===== config.mk =====
export PLATFORM = asap7
export DESIGN_NAME = parity_frame_rx
export DESIGN_NICKNAME = d
export VERILOG_FILES = /design/src/rtl/parity_frame_rx.sv
export SDC_FILE = /design/constraint.sdc
export NUM_CORES = 1
export LEC_CHECK = 0
export BUFFER_PORTS_ARGS = -buffer_cell BUFx2_ASAP7_75t_R
export CAP_MARGIN = 20
export CELL_PAD_IN_SITES_DETAIL_PLACEMENT = 0
export CELL_PAD_IN_SITES_GLOBAL_PLACEMENT = 2
export CORE_MARGIN = 3
export CORE_UTILIZATION = 30
export CORNER = WC
export CTS_CLUSTER_DIAMETER = 8
export CTS_CLUSTER_SIZE = 10
export DETAILED_ROUTE_END_ITERATION = 8
export PLACE_DENSITY_LB_ADDON = 0.1
export SYNTH_ARGS = -nofsm -noshare
export SYNTH_HDL_FRONTEND = slang
export SYNTH_SLANG_ARGS = --single-unit

===== constraint.sdc =====
# times in ps, capacitances in fF
create_clock -name clk -period 570 [get_ports clk]
set_input_delay 114 -clock clk [delete_from_list [all_inputs] [get_ports clk]]
set_output_delay 114 -clock clk [all_outputs]
set_load 0.5 [all_outputs]

===== src/rtl/parity_frame_rx.sv =====
// parity_frame_rx
// ---------------------------------------------------------------------------
// Serial receiver for XOR-parity protected frames. One frame on rx is:
//   start bit (0), DATA_BITS data bits LSB first, one parity bit, stop bit (1).
// The word and its error flags are presented on a valid/ready output port.
//
// Output handshake: out_data, parity_err, frame_err and overrun are valid
// while out_valid is high and hold steady until a clock edge on which
// out_valid && out_ready is true (the word is consumed on that edge). A new
// word completing on any edge replaces the presented word. If that word was
// still unaccepted at that edge, overrun is raised with the new word.
//
// Ports
//   clk         system clock, rising edge
//   rst         synchronous active-high reset
//   rx          serial line, idles high, already synchronous to clk
//   out_data    received word, bit 0 = first data bit received
//   out_valid   out_data and flags are valid
//   out_ready   consumer accepts the word when out_valid && out_ready
//   parity_err  parity check failed for the presented word
//   frame_err   stop bit sampled as 0 for the presented word
//   overrun     presented word overwrote an unaccepted word
//   busy        a frame is in progress (state != IDLE)
//   dbg_state   current FSM state encoding (IDLE=0 START=1 DATA=2 PARITY=3 STOP=4)
// ---------------------------------------------------------------------------
module parity_frame_rx #(
  parameter int DATA_BITS    = 8,
  parameter int CLKS_PER_BIT = 4,
  parameter int PARITY_ODD   = 0
) (
  input  logic                 clk,
  input  logic                 rst,
  input  logic                 rx,
  output logic [DATA_BITS-1:0] out_data,
  output logic                 out_valid,
  input  logic                 out_ready,
  output logic                 parity_err,
  output logic                 frame_err,
  output logic                 overrun,
  output logic                 busy,
  output logic [2:0]           dbg_state
);

  localparam int CW = (CLKS_PER_BIT > 1) ? $clog2(CLKS_PER_BIT) : 1;
  localparam int BW = (DATA_BITS > 1) ? $clog2(DATA_BITS) : 1;

  localparam logic [CW-1:0] START_TERM = CW'(CLKS_PER_BIT / 2 - 1);
  localparam logic [CW-1:0] BIT_TERM   = CW'(CLKS_PER_BIT - 1);
  localparam logic [BW-1:0] LAST_BIT   = BW'(DATA_BITS - 1);
  localparam logic          PAR_REF    = (PARITY_ODD != 0);

  typedef enum logic [2:0] {
    IDLE   = 3'd0,
    START  = 3'd1,
    DATA   = 3'd2,
    PARITY = 3'd3,
    STOP   = 3'd4
  } state_t;

  state_t               state;
  logic [CW-1:0]        cnt;
  logic [BW-1:0]        bit_idx;
  logic [DATA_BITS-1:0] shift_reg;
  logic                 par_bit;
  logic                 sample;

  // START samples at mid start bit; every later bit is sampled one full bit
  // period after the previous sample, which keeps subsequent samples mid-bit.
  always_comb begin
    sample = 1'b0;
    if (state == START) sample = (cnt == START_TERM);
    else                sample = (cnt == BIT_TERM);
  end

  assign dbg_state = state;

  always_ff @(posedge clk) begin
    if (rst) begin
      state      <= IDLE;
      cnt        <= '0;
      bit_idx    <= '0;
      shift_reg  <= '0;
      par_bit    <= 1'b0;
      out_data   <= '0;
      out_valid  <= 1'b0;
      parity_err <= 1'b0;
      frame_err  <= 1'b0;
      overrun    <= 1'b0;
      busy       <= 1'b0;
    end else begin
      // Consumption first; a word completing on this same edge overrides it.
      if (out_valid && out_ready) out_valid <= 1'b0;

      case (state)
        IDLE: begin
          cnt <= '0;
          if (!rx) begin
            state <= START;
            busy  <= 1'b1;
          end
        end

        START: begin
          if (sample) begin
            cnt <= '0;
            if (!rx) begin
              state   <= DATA;
              bit_idx <= '0;
            end else begin
              // Low pulse shorter than half a bit: treat as a glitch.
              state <= IDLE;
              busy  <= 1'b0;
            end
          end else begin
            cnt <= cnt + 1'b1;
          end
        end

        DATA: begin
          if (sample) begin
            cnt                <= '0;
            shift_reg[bit_idx] <= rx;
            if (bit_idx == LAST_BIT) state <= PARITY;
            else                     bit_idx <= bit_idx + 1'b1;
          end else begin
            cnt <= cnt + 1'b1;
          end
        end

        PARITY: begin
          if (sample) begin
            cnt     <= '0;
            par_bit <= rx;
            state   <= STOP;
          end else begin
            cnt <= cnt + 1'b1;
          end
        end

        STOP: begin
          if (sample) begin
            cnt        <= '0;
            out_data   <= shift_reg;
            parity_err <= ((^shift_reg) ^ par_bit) != PAR_REF;
            frame_err  <= ~rx;
            overrun    <= out_valid && !out_ready;
            out_valid  <= 1'b1;
            state      <= IDLE;
            busy       <= 1'b0;
          end else begin
            cnt <= cnt + 1'b1;
          end
        end

        default: begin
          state <= IDLE;
          cnt   <= '0;
          busy  <= 1'b0;
        end
      endcase
    end
  end

endmodule


==> impl_metrics.csv, run 1 <==
group,metric,value,unit
run_status,status,"complete, no violations",
synthesis,syn_nets,197,
worst_setup_path,setup.worst_path.class,"flip-flop to flip-flop",
worst_setup_path,cp_slowest_cell,"DFFHQNx1",
clock_network,htree_num_levels,2,
synthesis,postSynthCellCount,193,
timing,layout_setup_ws,143.1,ps
global_route,first_global_vias,1380,
timing,rsz0062_at_grt,"false",
timing,hold_slack,69.52,ps
worst_setup_path,cp.required,625,ps
drt,firstDrtPassIters,2,
power,irDropWorstVdd,0.7516,mV
global_route,grt_pass1_wl,707,um
global_route,gr-usage-all-layers,0.02460,
placement,dp_slack,147.4,ps
synthesis,synthDistinctLibCells,27,
synthesis,synth_top_area_share,0.3610,
worst_setup_path,critPathArrivalTime,482,ps
floorplan,core_area,76.98,sq um
drt,drcViolationCount,0,
floorplan,dieArea,224.6,sq um
timing,max_freq,2342,MHz
floorplan,die_h,14.99,um
timing,slew_headroom,0.2735,
synthesis,seq_area_frac_synth,0.3610,
clock_network,numCtsBuffers,5,
synthesis,yosysTopAreaCell,"DFFHQNx1",
synthesis,synthesis.area,24.23,sq um
finish,layout-drive-gt1-share,0.3846,
timing,setup_violations,0,
floorplan,pin_count,20,
floorplan,num_rows,32,
worst_setup_path,crit_chain,"OR2x6, OR4x1, OR3x1, NAND2x1, OA211x2",
drt,route.vias.total,1493,
synthesis,syn_area_per_cell,0.1256,sq um
worst_setup_path,worst_path_largest_cell_delay,126,ps
drt,wl,443,um
floorplan,die_width,14.99,um
finish,layout.cells.non_filler,259,
timing,clock_skew,7.052,ps
clock_network,cts_root_buffer,"BUFx2",
flow_run,drv_cap,0,
placement,dp_cells,251,
finish,nets,198,
timing,period_minus_slack,426.9,ps
worst_setup_path,startpoint_type,"flip-flop",
clock_network,cts_buffer_depth,2,
floorplan,initial_core_util,0.3148,
timing,finalMaxSlewViolations,0,
clock_network,postCtsSetupBuffers,0,
power,p_leak,340.4,nW
hold_path,hold_class,"input port to flip-flop",
synthesis,yosys_warnings,1,
clock_network,cts_sinks,30,
worst_setup_path,path_max_fanout,8,
clock_network,clk_latency,76,ps
clock_network,cts_resized,0,
placement,hpwl,341.4,um
synthesis,ys_ff_latch,30,
placement,portBuffers,19,
clock_network,clk_pin_slew,42,ps
clock_network,cts_tree,"built",
global_route,grt_overflow,0,
global_route,grt_max_degree,25,
drt,route.detailed.wl_per_inst,1.710,um
drt,via_per_inst,5.764,
power,power.density,3523,nW/um^2
clock_network,postCtsHoldBufs,0,
finish,fill_cells,399,
drt,drt_iter0_markers,12,
finish,synthToLayoutAreaGrowth,7.581,%
worst_setup_path,end_kind,"flip-flop",
timing,hold_viol,0,
placement,gp_congestion,0.5044,
timing,setup_tns,0,ps
timing,worst_slew_pin_slew,232.5,ps
synthesis,synth_top_cells_by_area,"DFFHQNx1, OA211x2, BUFx2",
finish,diodes,0,
drt,ant_nets,0,
timing,finalCritPeriodShare,0.7490,
## where the power goes
part / switching [W] / total, W / internal [W]
registers: 0.00000105 / 0.0000507 / 0.0000496
clock network: 0.0000168 / 0.0000333 / 0.0000165
logic: 0.00000402 / 0.00000786 / 0.00000359
total: 0.0000218 / 0.0000918 / 0.0000697
## worst max-delay path, delay by kind of cell, from the launching register on
kind,cells,cell delay [ps]
AO/OA/AOI/OAI,1,42
flip-flops,1,126
AND/OR/NAND/NOR,4,238
## cell families (layout without fill, tap and decap cells)
kind of cell | after synthesis | in the layout | synth area share
AND/OR/NAND/NOR | 59 | 59 | 0.2208
XOR/XNOR | 12 | 12 | 0.07942
buffers and inverters | 51 | 53 | 0.1384
flip-flops | 30 | 30 | 0.3610
AO/OA/AOI/OAI | 41 | 41 | 0.2004
## synth_stat cells
| cell | instances |
|---|---|
| AO21x1 | 2 |
| XNOR2x2 | 10 |
| OAI21x1 | 5 |
| BUFx3 | 1 |
| XOR2x2 | 2 |
| OR2x2 | 5 |
| OA31x2 | 1 |
| OA33x2 | 2 |
| BUFx6f | 2 |
| OA21x2 | 8 |
| DFFHQNx1 | 30 |
| INVx2 | 1 |
| BUFx2 | 22 |
| OA211x2 | 17 |
| INVx1 | 24 |
| AOI211x1 | 1 |
| OR2x6 | 1 |
| NOR2x1 | 10 |
| OR3x1 | 13 |
| BUFx12f | 1 |
| AO221x1 | 1 |
| AOI21x1 | 4 |
| AND4x1 | 2 |
| AND3x1 | 7 |
| NAND2x1 | 17 |
| AND5x1 | 1 |
| OR4x1 | 3 |
## layer usage
| metal | share of wire | vias to the layer above | routed length, um | GRT usage |
|---|---|---|---|---|
| M1 | - | 630 | - | - |
| M2 | 0.48 | 803 | 212 | 0.05816 |
| M3 | 0.44 | 47 | 194 | 0.04134 |
| M4 | 0.056 | 13 | 25 | 0.01299 |
| M5 | 0.025 | 0 | 11 | 0.007916 |
| M6 | 0 | 0 | 0 | 0 |
| M7 | 0 | - | 0 | 0 |
## cell type report
cell class / instances / area [sq um] / area share
multi-input combinational: 112 / 12.13 / 0.4653
inverter: 25 / 1.108 / 0.04251
timing repair buffer: 20 / 1.458 / 0.05593
sequential: 30 / 8.748 / 0.3356
tap: 64 / 1.866 / 0.07159
clock buffer: 8 / 0.7582 / 0.02908
## final timing paths
check | from | end | slack, ps | cells past startpoint
setup / recovery | cnt[0] | shift_reg[2] | 143 | 5
setup reg to reg | cnt[0] | shift_reg[2] | 143 | 5
hold reg to reg | parity_err | parity_err | 101 | 3
hold / removal | rst | dbg_state[0] | 70 | 2
## cell usage in the layout (no fill, tap or decap), drive strengths merged
cell type,Yosys,final
AO221,1,1
AOI211,1,1
OA31,1,1
OR4,3,3
AND3,7,7
OA211,17,17
BUF,26,28
AND4,2,2
DFFHQN,30,30
OA33,2,2
XNOR2,10,10
AO21,2,2
OR3,13,13
AOI21,4,4
OR2,6,6
OAI21,5,5
NAND2,17,17
AND5,1,1
NOR2,10,10
OA21,8,8
XOR2,2,2
INV,25,25
## stage by stage
stage	util	total power, W	area [sq um]
after detailed placement	0.3288	0.00006076	25.31
after CTS	0.3386	0.00009260	26.07
after global placement	0.3288	0.00006089	25.31
after floorplan	-	0.00005999	24.23
final	0.3386	0.00009184	26.07
after global routing	0.3386	0.00009503	26.07
(Power assumes the default switching activity.)
==> inputs of run 2 (changes only) <==
- clock period: 570 -> 440 ps (I/O delays scaled with it)
==> run 2 against run 1 <==
Net effect: critical path depth down 2; sequential power up 29%; routed wire length up 2.3%; utilization up 0.87 points; largest power group unchanged.
==> impl_metrics.csv, run 2 (same netlist as run 1, synthesis figures left out) <==
group,metric,value,unit
worst_setup_path,rr_startpoint,"dbg_state[0]",
timing,layout_setup_ws,49.37,ps
finish,layout_common_cells,"BUFx2, DFFHQNx1, INVx1",
drt,drcViolationCount,0,
placement,dp_cells,259,
drt,ant_nets,0,
floorplan,die_width,14.99,um
drt,route.vias.total,1506,
finish,layout.cells.non_filler,267,
placement,place_area,25.98,sq um
timing,period_minus_slack,390.6,ps
placement,dp_slack,58.26,ps
timing,worst_slew_pin_slew,127.7,ps
power,power.density,4483,nW/um^2
worst_setup_path,cp_slowest_cell,"DFFHQNx1",
clock_network,cts_root_buffer,"BUFx2",
floorplan,num_rows,32,
global_route,grt_overflow,0,
floorplan,core_area,76.98,sq um
floorplan,die_h,14.99,um
worst_setup_path,setup.worst_path.class,"flip-flop to output pin",
drt,via_per_inst,5.640,
worst_setup_path,setup.worst_path.start,"dbg_state[0]",
clock_network,cts_buffer_depth,2,
timing,hold_viol,0,
timing,setup_tns,0,ps
global_route,gr-usage-all-layers,0.02502,
drt,wl,453,um
global_route,first_global_vias,1425,
clock_network,htree_num_levels,2,
placement,portBuffers,19,
run_status,status,"complete, no violations",
worst_setup_path,worst-r2r-setup-slack,55,ps
finish,fin_area,26.74,sq um
clock_network,postCtsHoldBufs,0,
worst_setup_path,cp_common_cell,"BUFx2",
placement,hpwl,357.6,um
finish,layout-drive-gt1-share,0.4089,
worst_setup_path,startpoint_type,"flip-flop",
timing,rsz0062_at_grt,"false",
drt,m3_length,198,um
timing,max_freq,2560,MHz
drt,drt_iter0_markers,21,
clock_network,clk_pin_slew,46,ps
power,p_leak,354.9,nW
drt,route.detailed.wl_per_inst,1.697,um
worst_setup_path,rr_endpoint,"dbg_state[0]",
power,finalPower,0.0001199,W
global_route,grt_max_degree,21,
clock_network,postCtsSetupBuffers,0,
clock_network,cts_sinks,30,
floorplan,pin_count,20,
worst_setup_path,crit_chain,"INVx1, BUFx2, BUFx2",
worst_setup_path,critPathArrivalTime,303,ps
timing,finalMaxSlewViolations,0,
worst_setup_path,end_kind,"output pin",
global_route,grt_pass1_wl,729,um
drt,firstDrtPassIters,3,
hold_path,hold_depth,3,
worst_setup_path,reg2reg_depth,5,
clock_network,cts_tree,"built",
flow_run,drv_cap,0,
timing,clock_skew,6.766,ps
finish,seq_area,8.748,sq um
worst_setup_path,path_max_fanout,7,
finish,nets,206,
timing,setup_violations,0,
placement,gp_congestion,0.5053,
timing,finalCritPeriodShare,0.8878,
worst_setup_path,cp.required,352,ps
drt,m2_length,219,um
worst_setup_path,endpoint,"dbg_state[0]",
floorplan,initial_core_util,0.3148,
finish,fill_cells,385,
finish,synthToLayoutAreaGrowth,10.35,%
finish,layout.cells.most_common,"BUFx2",
clock_network,numCtsBuffers,5,
clock_network,clk_latency,74,ps
timing,slew_headroom,0.6009,
power,irDropWorstVdd,1.074,mV
finish,diodes,0,
floorplan,dieArea,224.6,sq um
finish,multiInputGateArea,12.13,sq um
worst_setup_path,worst_path_largest_cell_delay,121,ps
hold_path,hold_class,"input port to flip-flop",
drt,route.m4.wl,22,um
clock_network,cts_resized,0,
-- run 2: layout make-up --
type / count / area share
multi-input cells: 112 / 0.4537
flip-flops and latches: 30 / 0.3272
repair buffers: 28 / 0.07961
well taps: 64 / 0.06979
inverters: 25 / 0.04144
clock buffers: 8 / 0.02835
-- run 2: metrics by stage --
step                hold WS [ps]  utilization
global route               48.46       0.3473
detailed placement         98.33       0.3375
global placement           96.90       0.3375
CTS                        49.94       0.3473
floorplan                  96.35            -
finish                     53.48       0.3473
-- run 2: worst min path at each step --
stage | startpoint | end | slack (ps)
4_1_cts | out_ready | out_valid | 50
6_report | out_ready | out_valid | 53
3_3_place_gp | parity_err | parity_err | 97
5_1_grt | out_ready | out_valid | 48
3_5_place_dp | parity_err | parity_err | 98
2_1_floorplan | parity_err | parity_err | 96
-- run 2: where the power goes --
part | switching, W | leakage (nW) | internal, W
clock | 0.0000218 | 11.8 | 0.0000214
combinational | 0.00000576 | 267 | 0.00000533
sequential | 0.00000103 | 75.9 | 0.0000642
total | 0.0000286 | 355 | 0.0000909
-- run 2: worst max-delay path: cells and delay by family, from the launching register on --
kind / cells / cell delay, ps
buffers and inverters: 3 / 109
flip-flops: 1 / 121
-- run 2: per-layer routing --
layer  share of wire  up-vias  GRT usage
M1                 -      646          -
M2              0.48      802    0.05941
M3              0.44       43    0.04423
M4             0.049       15    0.01039
M5             0.026        0   0.007740
M6                 0        0          0
M7                 0        -          0
==> inputs of run 3 (changes only) <==
==> constraint.sdc (replaced) <==
# times in ps, capacitances in fF
create_clock -name clk -period 410 [get_ports clk]
set_input_delay 41 -clock clk [delete_from_list [all_inputs] [get_ports clk]]
set_output_delay 41 -clock clk [all_outputs]
set_load 0.5 [all_outputs]
==> run 3 against run 2 <==
Net effect: combinational power increased by 9.7%; sequential power up 7.2%; highest routed layer unchanged; via count up 2.6%; sequential share of layout area decreased by 0.27 points; die area unchanged; largest power group unchanged; final cell count up 1.1%.
==> impl_metrics.csv, run 3 (same netlist as run 1, synthesis figures left out) <==
group,metric,value,unit
global_route,first_global_vias,1463,
timing,hold_slack,6.586,ps
power,finalPower,0.0001285,W
run_status,status,"complete, no violations",
floorplan,initial_core_util,0.3148,
worst_setup_path,cp.required,467,ps
worst_setup_path,rr_endpoint,"dbg_state[0]",
clock_network,cts_tree,"built",
global_route,grt_max_degree,21,
worst_setup_path,reg2reg_depth,5,
timing,finalCritPeriodShare,0.9344,
floorplan,pin_count,20,
drt,via_per_inst,5.722,
clock_network,cts_sinks,30,
worst_setup_path,endpoint,"dbg_state[0]",
finish,layout-drive-gt1-share,0.4175,
worst_setup_path,setup.worst_path.class,"flip-flop to flip-flop",
drt,firstDrtPassIters,3,
worst_setup_path,startpoint_type,"flip-flop",
power,power.density,4767,nW/um^2
timing,setup_violations,0,
clock_network,cts_buffer_depth,2,
floorplan,core_area,76.98,sq um
placement,gp_congestion,0.5103,
global_route,grt_overflow,0,
timing,hold_viol,0,
worst_setup_path,worst-r2r-setup-slack,27,ps
worst_setup_path,rr_startpoint,"dbg_state[0]",
floorplan,num_rows,32,
global_route,gr-usage-all-layers,0.02517,
hold_path,hold_class,"input port to flip-flop",
global_route,grt_pass1_wl,730,um
floorplan,dieArea,224.6,sq um
timing,rsz0062_at_grt,"false",
finish,layout.cells.most_common,"BUFx2",
clock_network,clk_pin_slew,45,ps
finish,layout.cells.non_filler,270,
drt,route.vias.total,1545,
timing,max_freq,2610,MHz
finish,layout_common_cells,"BUFx2, DFFHQNx1, INVx1",
flow_run,drv_cap,0,
clock_network,postCtsSetupBuffers,0,
worst_setup_path,end_kind,"flip-flop",
floorplan,die_width,14.99,um
worst_setup_path,path_max_fanout,7,
timing,worst_slew_pin_slew,132.7,ps
worst_setup_path,setup.worst_path.start,"dbg_state[0]",
drt,route.detailed.wl_per_inst,1.681,um
clock_network,clk_latency,75,ps
drt,wl,454,um
floorplan,die_h,14.99,um
drt,ant_nets,0,
drt,drt_iter0_markers,22,
timing,finalMaxSlewViolations,0,
placement,dp_cells,261,
power,p_leak,359.5,nW
finish,synthToLayoutAreaGrowth,11.25,%
clock_network,numCtsBuffers,5,
timing,period_minus_slack,383.1,ps
worst_setup_path,critPathArrivalTime,440,ps
timing,clock_skew,6.183,ps
clock_network,cts_root_buffer,"BUFx2",
finish,nets,209,
timing,slew_headroom,0.5854,
placement,hpwl,355.7,um
placement,portBuffers,19,
power,irDropWorstVdd,0.9929,mV
finish,diodes,0,
drt,drcViolationCount,0,
clock_network,htree_num_levels,2,
clock_network,cts_resized,0,
-- run 3: cell count changes in the layout (fill, tap and decap cells not counted) --
cell   change
BUFx2      +3
-- run 3: final cells by class --
cell class | instances | area (sq um)
Fill cell | 380 | 50.02
Sequential cell | 30 | 8.748
Timing Repair Buffer | 31 | 2.347
Multi-Input combinational cell | 112 | 12.13
Clock buffer | 8 | 0.7582
Inverter | 25 | 1.108
Tap cell | 64 | 1.866
-- run 3: timing repair --
action / 4_1_cts / 5_1_grt
endpoints found under the setup margin: 0 / 0
hold buffers: 1 / 0
endpoints found under the hold margin: 1 / 0
-- run 3: worst min path at each step --
stage / end / cells past startpoint / slack (ps) / from
detailed placement: dbg_state[0] / 2 / 86 / rst
finish: out_valid / 3 / 7 / out_ready
floorplan: out_valid / 2 / 69 / out_ready
global route: out_valid / 3 / 2 / out_ready
global placement: dbg_state[0] / 2 / 87 / rst
CTS: out_valid / 3 / 4 / out_ready
-- run 3: routing by layer --
| layer | GRT usage | routed length (um) | vias up |
|---|---|---|---|
| M3 | 0.04699 | 211 | 53 |
| M2 | 0.05637 | 206 | 824 |
| M4 | 0.01108 | 24 | 16 |
| M7 | 0 | 0 | - |
| M5 | 0.007740 | 10 | 0 |
| M6 | 0 | 0 | 0 |
| M1 | - | - | 652 |
-- run 3: critical path, cell delays in order (launching register included) --
cell and delay, ps:
DFFHQNx1 121, NAND2x1 46, OA33x2 63, OA211x2 67
OR3x1 51, AOI21x1 18
-- run 3: where the power goes --
part / leakage, nW / switching (W) / internal, W
Sequential: 75.9 / 0.00000104 / 0.0000689
Clock: 11.8 / 0.0000232 / 0.0000230
Combinational: 272 / 0.00000631 / 0.00000577
Total: 359 / 0.0000305 / 0.0000976
-- run 3: stage by stage --
stage	setup TNS (ps)	instance area, sq um	utilization	setup WS (ps)
CTS	0	26.96	0.3502	30.90
global placement	0	26.13	0.3394	36.39
global route	0	26.96	0.3502	15.53
detailed placement	0	26.13	0.3394	33.20
floorplan	-22.31	24.23	-	-17.55
finish	0	26.96	0.3502	26.90
